$ cat src/rtl/if_inst_queue.sv
// Instruction queue between the ICache response (fetch) and decode.
// Holds up to DEPTH {PC, instruction, exception tag} entries and presents
// the oldest one to decode. Two flush flavours: flush_all drops everything,
// and flush_keep_head keeps only the head entry, which is the delay slot of
// a branch that was just resolved.
module if_inst_queue #(
  parameter int DEPTH = 4,
  parameter int EXC_W = 8
) (
  input  logic                       clk,
  input  logic                       resetn,
  input  logic                       in_valid,
  input  logic [31:0]                in_pc,
  input  logic [31:0]                in_instr,
  input  logic [EXC_W-1:0]           in_exc,
  output logic                       in_ready,
  output logic                       out_valid,
  output logic [31:0]                out_pc,
  output logic [31:0]                out_instr,
  output logic [EXC_W-1:0]           out_exc,
  input  logic                       out_ready,
  input  logic                       flush_all,
  input  logic                       flush_keep_head,
  output logic [$clog2(DEPTH):0]     count
);

  localparam int PW = $clog2(DEPTH);
  localparam int CW = PW + 1;
  localparam logic [CW-1:0] LP_FULL = CW'(DEPTH);
  localparam logic [PW-1:0] LP_PTR_ONE = PW'(1);
  localparam logic [CW-1:0] LP_CNT_ONE = CW'(1);

  // Entry storage; contents are never reset, validity comes from r_count.
  logic [31:0]      r_mem_pc    [DEPTH];
  logic [31:0]      r_mem_instr [DEPTH];
  logic [EXC_W-1:0] r_mem_exc   [DEPTH];

  logic [PW-1:0] r_rptr;
  logic [PW-1:0] r_wptr;
  logic [CW-1:0] r_count;

  logic          w_in_ready;
  logic          w_out_valid;
  logic          w_push;
  logic          w_pop;
  logic          w_wen;
  logic [PW-1:0] w_waddr;
  logic [PW-1:0] w_nxt_rptr;
  logic [PW-1:0] w_nxt_wptr;
  logic [CW-1:0] w_nxt_count;

  // Handshake: no pass-through when full, so a same-cycle pop never raises in_ready.
  assign w_in_ready  = (r_count < LP_FULL);
  assign w_out_valid = (r_count != '0);
  assign w_push      = in_valid & w_in_ready;
  assign w_pop       = w_out_valid & out_ready;

  assign in_ready  = w_in_ready;
  assign out_valid = w_out_valid;
  assign out_pc    = r_mem_pc[r_rptr];
  assign out_instr = r_mem_instr[r_rptr];
  assign out_exc   = r_mem_exc[r_rptr];
  assign count     = r_count;

  // Next pointers/occupancy and array write decision, flush_all taking priority.
  always_comb begin
    w_nxt_rptr  = r_rptr;
    w_nxt_wptr  = r_wptr;
    w_nxt_count = r_count;
    w_wen       = 1'b0;
    w_waddr     = r_wptr;
    if (flush_all) begin
      w_nxt_rptr  = '0;
      w_nxt_wptr  = '0;
      w_nxt_count = '0;
    end else if (flush_keep_head) begin
      if (r_count == '0) begin
        // Late delay-slot fetch: restart at slot 0 and keep the incoming entry.
        w_nxt_rptr = '0;
        w_waddr    = '0;
        if (w_push) begin
          w_wen       = 1'b1;
          w_nxt_wptr  = LP_PTR_ONE;
          w_nxt_count = LP_CNT_ONE;
        end else begin
          w_nxt_wptr  = '0;
          w_nxt_count = '0;
        end
      end else if (w_pop) begin
        // Delay slot leaves this cycle; nothing survives.
        w_nxt_rptr  = r_rptr + LP_PTR_ONE;
        w_nxt_wptr  = r_rptr + LP_PTR_ONE;
        w_nxt_count = '0;
      end else begin
        // Keep only the head; anything behind it and any new push is dropped.
        w_nxt_wptr  = r_rptr + LP_PTR_ONE;
        w_nxt_count = LP_CNT_ONE;
      end
    end else begin
      if (w_push) begin
        w_wen      = 1'b1;
        w_nxt_wptr = r_wptr + LP_PTR_ONE;
      end
      if (w_pop) begin
        w_nxt_rptr = r_rptr + LP_PTR_ONE;
      end
      case ({w_push, w_pop})
        2'b10:   w_nxt_count = r_count + LP_CNT_ONE;
        2'b01:   w_nxt_count = r_count - LP_CNT_ONE;
        default: w_nxt_count = r_count;
      endcase
    end
  end

  // Control state: pointers and occupancy, dropped immediately on reset.
  always_ff @(posedge clk or negedge resetn) begin
    if (!resetn) begin
      r_rptr  <= '0;
      r_wptr  <= '0;
      r_count <= '0;
    end else begin
      r_rptr  <= w_nxt_rptr;
      r_wptr  <= w_nxt_wptr;
      r_count <= w_nxt_count;
    end
  end

  // Entry write into the array; data path carries no reset.
  always_ff @(posedge clk) begin
    if (w_wen) begin
      r_mem_pc[w_waddr]    <= in_pc;
      r_mem_instr[w_waddr] <= in_instr;
      r_mem_exc[w_waddr]   <= in_exc;
    end
  end

endmodule

$ cat config.mk
export PLATFORM = asap7
export DESIGN_NAME = if_inst_queue
export DESIGN_NICKNAME = d
export VERILOG_FILES = /design/src/rtl/if_inst_queue.sv
export SDC_FILE = /design/constraint.sdc
export NUM_CORES = 1
export LEC_CHECK = 0
export BUFFER_PORTS_ARGS = -buffer_cell BUFx4_ASAP7_75t_R
export CAP_MARGIN = 40
export CORE_ASPECT_RATIO = 0.5
export CORE_UTILIZATION = 60
export CORNER = TC
export DETAILED_ROUTE_END_ITERATION = 10
export PLACE_DENSITY = 0.83
export SETUP_SLACK_MARGIN = 30.0
export SYNTH_ARGS = -nofsm -noshare
export SYNTH_HDL_FRONTEND = slang
export SYNTH_SLANG_ARGS = --single-unit
$ cat constraint.sdc
# times in ps, capacitances in fF
create_clock -name clk -period 310 [get_ports clk]
set_input_delay 31 -clock clk [delete_from_list [all_inputs] [get_ports clk]]
set_output_delay 31 -clock clk [all_outputs]
set_load 5 [all_outputs]
==> impl_summary.txt, run 1 <==
----------------------------------------------------
[Yosys]
  Sequential element share of the synthesized area ... 0.435
  Warning count from the yosys run ... 1
  Synthesized cell area ... 199 um^2
  Count of cell types in the netlist ... 34
  Yosys top cell by area ... DFFHQNx1
  Area share of the largest cell type after synthesis ... 0.422
  Flop and latch count out of synthesis ... 295
  Mean post-synth cell area ... 0.128 um^2
  Gate Count Post-Synth ... 1557
  Top area cells in the synthesized netlist ... DFFHQNx1, AO21x1, NOR2x1

[Die]
  Die Area ... 413 um^2
  Chip Width ... 27.8 um
  Boundary Pins ... 155
  Row count ... 47
  Die height ... 14.9 um
  Core Region ... 326 um^2
  Starting Density ... 0.611

[Placement]
  Worst-case setup slack after placement ... 17.9 ps
  Total half-perimeter wirelength after legalization and detailed placement ... 2520 um
  Number of input and output port buffers inserted ... 154
  GPL Wtd Cong ... 0.551

[STA]
  Period Utilization, post-route ... 1.16
  Maximum clock skew at final layout ... 6.93 ps
  Slack of the critical path ... -50.3 ps
  Final Hold Fails ... 0
  Worst slew pin tran ... 126 ps
  RSZ-0062 raised after global routing ... true
  Worst relative slew slack ... 0.607
  Final critical path time including I/O delays and setup ... 360 ps
  Max Clock Freq ... 2780 MHz
  Max Transition Viols Final ... 0
  Final setup violation count ... 72
  Accumulated negative setup slack ... -3215 ps

[Worst setup path]
  Crit end category ... output pin
  Cell with the biggest individual delay on the critical path ... DFFASRHQNx1
  Family with the most delay on the worst path ... buffers and inverters
  Buffer and inverter count on the worst path ... 4
  Worst-path fanout max ... 9
  Worst Setup Start Kind ... flip-flop
  Crit path kind ... reg2out
  Data required time at the worst endpoint ... 279 ps
  CP peak stage delay ... 62 ps
  Arr. time, crit path ... 329 ps
  Cells along the critical path ... BUFx6f, BUFx12f, BUFx12f, NAND2x1, OA211x2, AO21x1, BUFx6f

[Detailed routing]
  Antenna violation net count after detailed routing ... 0
  Total wire length ... 4170 um
  Routed vias ... 14400
  Number of DRC markers in iteration 0 ... 372
  DR DRC count ... 0
  Number of iterations in the first detailed-routing pass ... 4
  Average via count per standard cell ... 7.26
  Mean routed wirelength per cell ... 2.10 um

[Power and ir drop]
  P_leak ... 231 nW
  VDD IR max ... 6.36 mV
  Register share of total power ... 0.475
  Logic gate share of total power ... 0.355
  Power Total ... 0.00428 W
  Total power divided by cell area ... 17700 nW/um^2
  Clock network fraction of total power ... 0.170
  Net switching fraction of the power ... 0.308
  Switching power total ... 0.00132 W
  Internal Dissipation ... 0.00296 W

[Global route]
  Maximum number of pins on one net before global-route repair ... 74
  GRT M2 Usage ... 0.265
  M3 track demand over resource in global routing ... 0.251
  Most Used Layer, Global Route ... M2
  M4 Track Usage GR ... 0.0214
  Vias in the first global route ... 14000
  First-pass GRT wire length ... 6570 um
  Leftover overflow at the end of global routing ... 0
  Total GRT Usage ... 0.118

[Clock network]
  Clock transition at path regs ... 19 ps
  Clock latency on the worst-skew pair ... 83 ps
  Max Buffers Root-to-Sink ... 3
  Root buffer cell ... BUFx8
  Clock tree from TritonCTS ... built
  CTS H-Tree Depth ... 1
  Number of buffers inserted during clock tree synthesis ... 15
  Sinks on the clock net ... 295

[Finish]
  Flip-flop and latch area ... 86.6 um^2
  Multi-input logic area ... 93.5 um^2
  Commonest cells after routing, fill and taps aside ... AO21x1, DFFHQNx1, NOR2x1
  Fill count ... 1419
  Fraction of layout cells with a size suffix above 1 ... 0.355
  Commonest non-fill, non-tap cell in the layout ... AO21x1
  Relative area change from synthesis to final layout ... 21.5%
  Antenna diode count ... 0
  Net count of the finished layout ... 1941

[Min path]
  Worst min-delay path class ... in2reg

[Run]
  Number of max-capacitance violations reported ... 0

[Outcome]
  Status ... complete, but fails checks
  Violated checks ... setup timing

----------------------------------------------------
## final timing paths
path                            slack (ps)            from        endpoint  cells after the start
min in group asynchronous               10          resetn        count[2]                      5
max in group asynchronous              281          resetn       r_wptr[0]                      5
worst max register to register          27        count[2]  r_mem_pc[0][8]                      6
worst min-delay path                     4        in_valid        count[2]                      3
worst max-delay path                   -50       r_rptr[0]       out_pc[6]                      7
worst min register to register          69  r_mem_pc[0][6]  r_mem_pc[0][6]                      2
## cell families (layout without fill, tap and decap cells)
logic type | after synthesis | count (layout) | share of synthesized area
compound gates | 594 | 594 | 0.294
simple gates | 383 | 383 | 0.171
flops | 295 | 295 | 0.435
buf+inv | 281 | 588 | 0.0979
xor+xnor | 2 | 2 | 0.00161
fa+ha+maj | 1 | 1 | 0.00102
other cells | 1 | 7 | 0.000220
## through the flow
| stage | hold WS (ps) | instances | util | area [um^2] |
|---|---|---|---|---|
| finish | 4.43 | 1988 | 0.742 | 242 |
| global route | 2.64 | 1988 | 0.742 | 242 |
| CTS | 2.18 | 1974 | 0.729 | 238 |
| detailed placement | 33.3 | 1764 | 0.654 | 213 |
| global placement | 32.7 | 1764 | 0.654 | 213 |
| floorplan | 9.84 | 1563 | - | 200 |
## cell type report
class                           instances  share of cell area
Multi-Input combinational cell        980               0.386
Tie cell                                7             0.00127
Sequential cell                       295               0.358
Tap cell                              118              0.0142
Clock buffer                           25              0.0227
Inverter                              158              0.0287
Timing Repair Buffer                  405               0.189
## sequential cells by signal (all words and copies together) (netlist names)
name         cells
count            3
r_mem_exc       32
r_mem_instr    128
r_mem_pc       128
r_rptr           2
r_wptr           2
## Yosys cell counts
library cell,count
BUFx4f,20
INVx2,1
NAND2x1,77
AND5x1,1
BUFx6f,10
AND2x6,1
AO21x1,304
OA22x2,1
BUFx2,67
AND3x1,5
BUFx3,15
AO32x1,2
AOI21x1,73
AND2x2,5
TIEHIx1,1
BUFx5,1
OA211x2,75
NOR2x1,288
DFFHQNx1,288
AND5x2,1
FAx1,1
OA21x2,7
XNOR2x2,1
AND4x1,1
OR3x1,2
NAND3x1,1
BUFx12f,9
NOR2x2,1
AO221x1,2
BUFx4,1
DFFASRHQNx1,7
AO21x2,130
INVx1,157
XOR2x2,1
## power by group through the flow
| stage | Clock (W) | Sequential, W | Combinational, W |
|---|---|---|---|
| floorplan | 0 | 0.00204 | 0.00108 |
| global route | 0.000761 | 0.00205 | 0.00158 |
| CTS | 0.000730 | 0.00203 | 0.00148 |
| detailed placement | 0 | 0.00207 | 0.00134 |
| global placement | 0 | 0.00206 | 0.00132 |
| finish | 0.000727 | 0.00203 | 0.00152 |
## repair_timing
| action | in CTS | in global routing |
|---|---|---|
| pin swaps | 1 | 9 |
| gates cloned | 15 | 6 |
| resized for setup | 168 | 69 |
| setup buffers | 12 | 8 |
| endpoints found under the hold margin | 299 | 0 |
| setup endpoints to repair | 75 | 113 |
| hold buffers | 158 | 0 |
## per-layer routing
metal  routed length (um)  up-vias
M4                    409      182
M7                      0        -
M5                    166        2
M1                      -     5690
M6                      0        0
M2                   1470     7736
M3                   2120      831
## worst register-to-register path, delay by kind of cell (launching register included)
kind / cells / stage delay, ps
compound gates: 3 / 127
flops: 1 / 63
buf+inv: 2 / 57
simple gates: 1 / 22
Note: power is estimated with default switching activity, not from simulation.
==> run 2: changes to the inputs <==
==> constraint.sdc (replaced) <==
# times in ps, capacitances in fF
create_clock -name clk -period 310 [get_ports clk]
set_input_delay 15.5 -clock clk [delete_from_list [all_inputs] [get_ports clk]]
set_output_delay 15.5 -clock clk [all_outputs]
set_load 5 [all_outputs]
==> run 2 against run 1 <==
Compared with the run above: the flow still finishes with violations (setup timing); final area rose by 4.6%; critical path depth fell by 3; routed wire length rose by 21%; worst hold slack got worse by 2.0 ps; non-clock buffer count rose by 101; first-iteration DRC count rose by 17%; maximum frequency fell by 1.3%; via count rose by 9.2%; setup slack got worse by 4.6 ps; clock skew rose by 3.1 ps; global-route usage rose by 0.41 points; clock power rose by 3.6%.
==> impl_summary.txt, run 2 (synthesized netlist as in run 1, its figures left out) <==
----------------------------------------------------
[Global route]
  M4 Track Usage GR ... 0.0237
  M3 track demand over resource in global routing ... 0.262
  GRT M2 Usage ... 0.278
  Maximum number of pins on one net before global-route repair ... 97
  Total GRT Usage ... 0.122
  First-pass GRT wire length ... 6760 um
  Vias in the first global route ... 14300
  Leftover overflow at the end of global routing ... 0
  Most Used Layer, Global Route ... M2

[Worst setup path]
  R2r startpoint ... count[2]
  Worst Reg2Reg Path Length in Cells ... 7
  Crit Reg-Reg Endpoint ... r_mem_pc[1][14]
  Cell with the biggest individual delay on the critical path ... DFFASRHQNx1
  Data required time at the worst endpoint ... 295 ps
  Worst Setup Start Kind ... flip-flop
  Crit path kind ... reg2out
  Buffer and inverter count on the worst path ... 3
  Crit end category ... output pin
  R2R setup slack ... 8 ps
  Family with the most delay on the worst path ... buffers and inverters
  Worst-path fanout max ... 73
  CP peak stage delay ... 68 ps
  Arr. time, crit path ... 349 ps
  Cells along the critical path ... BUFx3, BUFx8, AO21x1, BUFx6f

[Finish]
  Commonest cells after routing, fill and taps aside ... AO21x1, DFFHQNx1, NOR2x1
  Flip-flop and latch area ... 86.6 um^2
  Relative area change from synthesis to final layout ... 27.1%
  Fill count ... 1286
  Antenna diode count ... 0
  Fraction of layout cells with a size suffix above 1 ... 0.400
  Multi-input logic area ... 95.5 um^2
  Net count of the finished layout ... 2047
  Commonest non-fill, non-tap cell in the layout ... AO21x1
  Largest registers ... r_mem_instr (128), r_mem_pc (128), r_mem_exc (32)

[Placement]
  Total half-perimeter wirelength after legalization and detailed placement ... 2390 um
  Number of input and output port buffers inserted ... 154
  GPL Wtd Cong ... 0.538

[Die]
  Core Region ... 326 um^2
  Boundary Pins ... 155
  Die height ... 14.9 um
  Row count ... 47
  Chip Width ... 27.8 um
  Die Area ... 413 um^2
  Starting Density ... 0.611

[Clock network]
  Number of buffers inserted during clock tree synthesis ... 15
  Root buffer cell ... BUFx8
  Clock latency on the worst-skew pair ... 86 ps
  Clock transition at path regs ... 22 ps
  Max Buffers Root-to-Sink ... 3
  CTS H-Tree Depth ... 1
  Clock tree from TritonCTS ... built
  Sinks on the clock net ... 295

[STA]
  Max Transition Viols Final ... 0
  Accumulated negative setup slack ... -2786 ps
  Final Hold Fails ... 0
  Worst slew pin tran ... 201 ps
  Maximum clock skew at final layout ... 10.0 ps
  Worst relative slew slack ... 0.371
  Final critical path time including I/O delays and setup ... 365 ps
  Max Clock Freq ... 2740 MHz
  Slack of the critical path ... -54.9 ps
  Final setup violation count ... 72
  RSZ-0062 raised after global routing ... true
  Post-route worst hold slack ... 2.47 ps
  Period Utilization, post-route ... 1.18

[Detailed routing]
  Total wire length ... 5020 um
  Antenna violation net count after detailed routing ... 0
  Number of DRC markers in iteration 0 ... 435
  Average via count per standard cell ... 7.53
  Routed vias ... 15800
  Mean routed wirelength per cell ... 2.40 um
  Number of iterations in the first detailed-routing pass ... 4
  DR DRC count ... 0

[Min path]
  Worst min-delay path class ... in2reg
  Worst hold endpoint ... count[2]
  Hold Path Stages ... 5
  Worst hold start ... in_valid

[Power and ir drop]
  P_leak ... 245 nW
  Total power divided by cell area ... 17500 nW/um^2
  VDD IR max ... 6.21 mV
  Power Total ... 0.00443 W

[Run]
  Number of max-capacitance violations reported ... 0

[Outcome]
  Status ... complete, but fails checks
  Violated checks ... setup timing

----------------------------------------------------
## run 2: cell types whose count changed in the layout (fill, tap and decap cells not counted), moves of 7 or more
| cell | delta |
|---|---|
| BUFx2 | +98 |
| NOR2x1 | -12 |
| NOR2x2 | +12 |
| BUFx4f | -11 |
| BUFx16f | +9 |
| NAND2x1 | -7 |
| NAND2x2 | +7 |
## run 2: per-layer routing
metal	share of wire	routed length, um
M2	0.32	1610
M3	0.51	2570
M5	0.034	169
M7	0	0
M4	0.14	680
M6	0	0
## run 2: tightest hold or removal path, cell delays in order
cell	delay, ps
BUFx2	13
BUFx4	28
INVx1	9
AND3x1	15
AO221x1	23
## run 2: power breakdown
part           leakage, nW  internal, W  switching (W)
clock                 8.61     0.000360       0.000393
sequential            66.5      0.00174       0.000313
combinational          170     0.000927       0.000695
## run 2: worst max path at each step
stage          startpoint             to  depth (start not counted)
3_5_place_dp     count[2]       count[1]                          6
3_3_place_gp     count[2]       count[1]                          6
6_report        r_rptr[1]      out_pc[7]                          4
4_1_cts         r_rptr[0]  out_instr[14]                          6
5_1_grt         r_rptr[1]      out_pc[8]                          4
2_1_floorplan    count[2]       count[1]                          8
## run 2: layout make-up
type,count,share of cell area
Clock buffer,18,0.0201
Sequential cell,295,0.342
Tie cell,7,0.00121
Tap cell,118,0.0136
Timing Repair Buffer,506,0.216
Multi-Input combinational cell,985,0.377
Inverter,158,0.0275
Clock inverter,6,0.00219
## run 2: what timing repair did
| action | 4_1_cts | 5_1_grt |
|---|---|---|
| gates cloned | 16 | 20 |
| endpoints found under the hold margin | 302 | 18 |
| pin swaps | 5 | 31 |
| hold buffers | 251 | 9 |
| setup buffers | 11 | 18 |
| gates resized for setup | 155 | 106 |
| endpoints found under the setup margin | 87 | 209 |
## run 2: through the flow
step,worst slack (ps),instances,utilization,area [um^2]
5_1_grt,-52.1,2093,0.776,253
3_5_place_dp,29.2,1744,0.647,211
2_1_floorplan,12.6,1563,-,200
3_3_place_gp,33.7,1744,0.647,211
4_1_cts,-29.9,2046,0.744,243
6_report,-54.9,2093,0.776,253
==> run 3: changes to the inputs <==
--- a/config.mk
+++ b/config.mk
@@ -12,6 +12,7 @@
 export CORNER = TC
 export DETAILED_ROUTE_END_ITERATION = 10
 export PLACE_DENSITY = 0.83
+export RECOVER_POWER = 100
 export SETUP_SLACK_MARGIN = 30.0
 export SYNTH_ARGS = -nofsm -noshare
 export SYNTH_HDL_FRONTEND = slang
==> run 3 against run 2 <==
Compared with the run above: the run still ends with setup timing unresolved; global-route usage unchanged; final area down 0.16%; die area unchanged; cell count unchanged; routed wire length up 0.12%; flip-flop and latch count unchanged.
==> impl_summary.txt, run 3 (synthesized netlist as in run 1, its figures left out) <==
----------------------------------------------------
[STA]
  Final critical path time including I/O delays and setup ... 363 ps
  Final setup violation count ... 94
  Max Clock Freq ... 2750 MHz
  Maximum clock skew at final layout ... 10.7 ps
  Slack of the critical path ... -53.3 ps
  Worst slew pin tran ... 204 ps
  Max Transition Viols Final ... 0
  Final Hold Fails ... 0
  Period Utilization, post-route ... 1.17
  Worst relative slew slack ... 0.363
  RSZ-0062 raised after global routing ... true

[Worst setup path]
  Worst Setup Start Kind ... flip-flop
  Cells along the critical path ... BUFx3, BUFx8, AO21x1, BUFx6f
  CP peak stage delay ... 68 ps
  Arr. time, crit path ... 348 ps
  Cell with the biggest individual delay on the critical path ... DFFASRHQNx1
  Worst-path fanout max ... 73
  Crit end category ... output pin
  Data required time at the worst endpoint ... 295 ps
  Crit path kind ... reg2out

[Global route]
  Maximum number of pins on one net before global-route repair ... 97
  Vias in the first global route ... 14300
  Total GRT Usage ... 0.122
  First-pass GRT wire length ... 6760 um
  Leftover overflow at the end of global routing ... 0

[Detailed routing]
  Routed vias ... 15800
  Total wire length ... 5030 um
  DR DRC count ... 0
  Routed length on M3 ... 2570 um
  Detail Route M4 WL ... 687 um
  Number of DRC markers in iteration 0 ... 395
  Antenna violation net count after detailed routing ... 0
  Average via count per standard cell ... 7.55
  Mean routed wirelength per cell ... 2.40 um
  Number of iterations in the first detailed-routing pass ... 4
  M2 Routed Length ... 1600 um

[Finish]
  Fraction of layout cells with a size suffix above 1 ... 0.399
  Commonest non-fill, non-tap cell in the layout ... AO21x1
  Final cell count without fillers ... 2093
  Commonest cells after routing, fill and taps aside ... AO21x1, DFFHQNx1, NOR2x1
  Final core utilization ... 0.775
  Multi-input logic area ... 95.3 um^2
  Fill count ... 1293
  Flip-flop and latch area ... 86.6 um^2
  Antenna diode count ... 0
  Relative area change from synthesis to final layout ... 26.9%
  Net count of the finished layout ... 2047
  Largest registers ... r_mem_instr (128), r_mem_pc (128), r_mem_exc (32)

[Outcome]
  Violated checks ... setup timing
  Status ... complete, but fails checks

[Min path]
  Worst min-delay path class ... in2reg

[Die]
  Die Area ... 413 um^2
  Die height ... 14.9 um
  Row count ... 47
  Starting Density ... 0.611
  Boundary Pins ... 155
  Core Region ... 326 um^2
  Chip Width ... 27.8 um

[Placement]
  Number of input and output port buffers inserted ... 154
  Total half-perimeter wirelength after legalization and detailed placement ... 2390 um
  Number of placed cells counting well taps ... 1744
  GPL Wtd Cong ... 0.538

[Power and ir drop]
  P_leak ... 244 nW
  Logic gate share of total power ... 0.367
  Clock network fraction of total power ... 0.170
  VDD IR max ... 6.21 mV
  Internal Dissipation ... 0.00302 W
  Switching power total ... 0.00140 W
  Total power divided by cell area ... 17500 nW/um^2
  Net switching fraction of the power ... 0.317
  Power Total ... 0.00443 W
  Register share of total power ... 0.463

[Clock network]
  Clock transition at path regs ... 22 ps
  Sinks on the clock net ... 295
  Root buffer cell ... BUFx8
  Max Buffers Root-to-Sink ... 3
  Number of buffers inserted during clock tree synthesis ... 15
  CTS H-Tree Depth ... 1
  Clock latency on the worst-skew pair ... 87 ps
  Clock tree from TritonCTS ... built

[Run]
  Number of max-capacitance violations reported ... 0

----------------------------------------------------
[run 3: cell count changes in the layout (fill, tap and decap cells not counted)]
cell	change
AND3x1	+1
AND3x2	-1
AND5x2	-1
BUFx12f	-1
BUFx2	+2
BUFx3	-1
AND5x1	+1
[run 3: stage by stage]
stage	setup WS [ps]	setup TNS (ps)	instance area (um^2)	hold slack (ps)
floorplan	12.6	0	200	-5.66
global placement	33.7	0	211	17.4
detailed placement	29.2	0	211	17.1
CTS	-29.9	-1654	243	0.0163
global route	-52.1	-3438	253	3.58
finish	-53.3	-3268	253	2.26
[run 3: path summary, 6_finish.rpt]
path | startpoint | end | slack [ps] | cells past startpoint
setup / recovery | r_rptr[1] | out_pc[7] | -53 | 4
hold / removal | in_valid | count[2] | 2 | 5
setup reg to reg | count[2] | r_mem_exc[3][3] | -43 | 6
hold reg to reg | r_mem_instr[0][7] | r_mem_instr[0][7] | 69 | 2
max in group asynchronous | resetn | r_rptr[1] | 280 | 6
min in group asynchronous | resetn | r_wptr[0] | 5 | 6
[run 3: worst max-delay path, delay by kind of cell, from the launching register on]
kind | cells | cell delay, ps
AOI/OAI and AO/OA | 1 | 56
DFF | 1 | 68
buffers and inverters | 3 | 83
[run 3: repair_timing]
action | 4_1_cts | 5_1_grt
setup buffers | 11 | 18
hold buffers | 251 | 9
gates cloned | 16 | 20
setup endpoints to repair | 87 | 209
gates resized for setup | 155 | 106
pin swaps | 5 | 31
hold endpoints to repair | 302 | 18
[run 3: routing by layer]
layer  vias to the layer above  track usage  share of wire
M1                        5909            -              -
M2                        8447        0.278           0.32
M3                        1234        0.262           0.51
M4                         205       0.0237           0.14
M5                           0       0.0244          0.034
M6                           0            0              0
M7                           -            0              0
[run 3: power by group through the flow]
stage	clock network, W	registers [W]	logic [W]
floorplan	0	0.00204	0.00108
global placement	0	0.00206	0.00132
detailed placement	0	0.00207	0.00134
CTS	0.000744	0.00203	0.00151
global route	0.000778	0.00207	0.00168
finish	0.000754	0.00205	0.00162
[run 3: final cells by class]
class	count	share of cell area
Multi-Input combinational cell	985	0.377
Clock buffer	18	0.0201
Clock inverter	6	0.00219
Inverter	158	0.0276
Timing Repair Buffer	506	0.216
Tap cell	118	0.0136
Tie cell	7	0.00121
Sequential cell	295	0.343
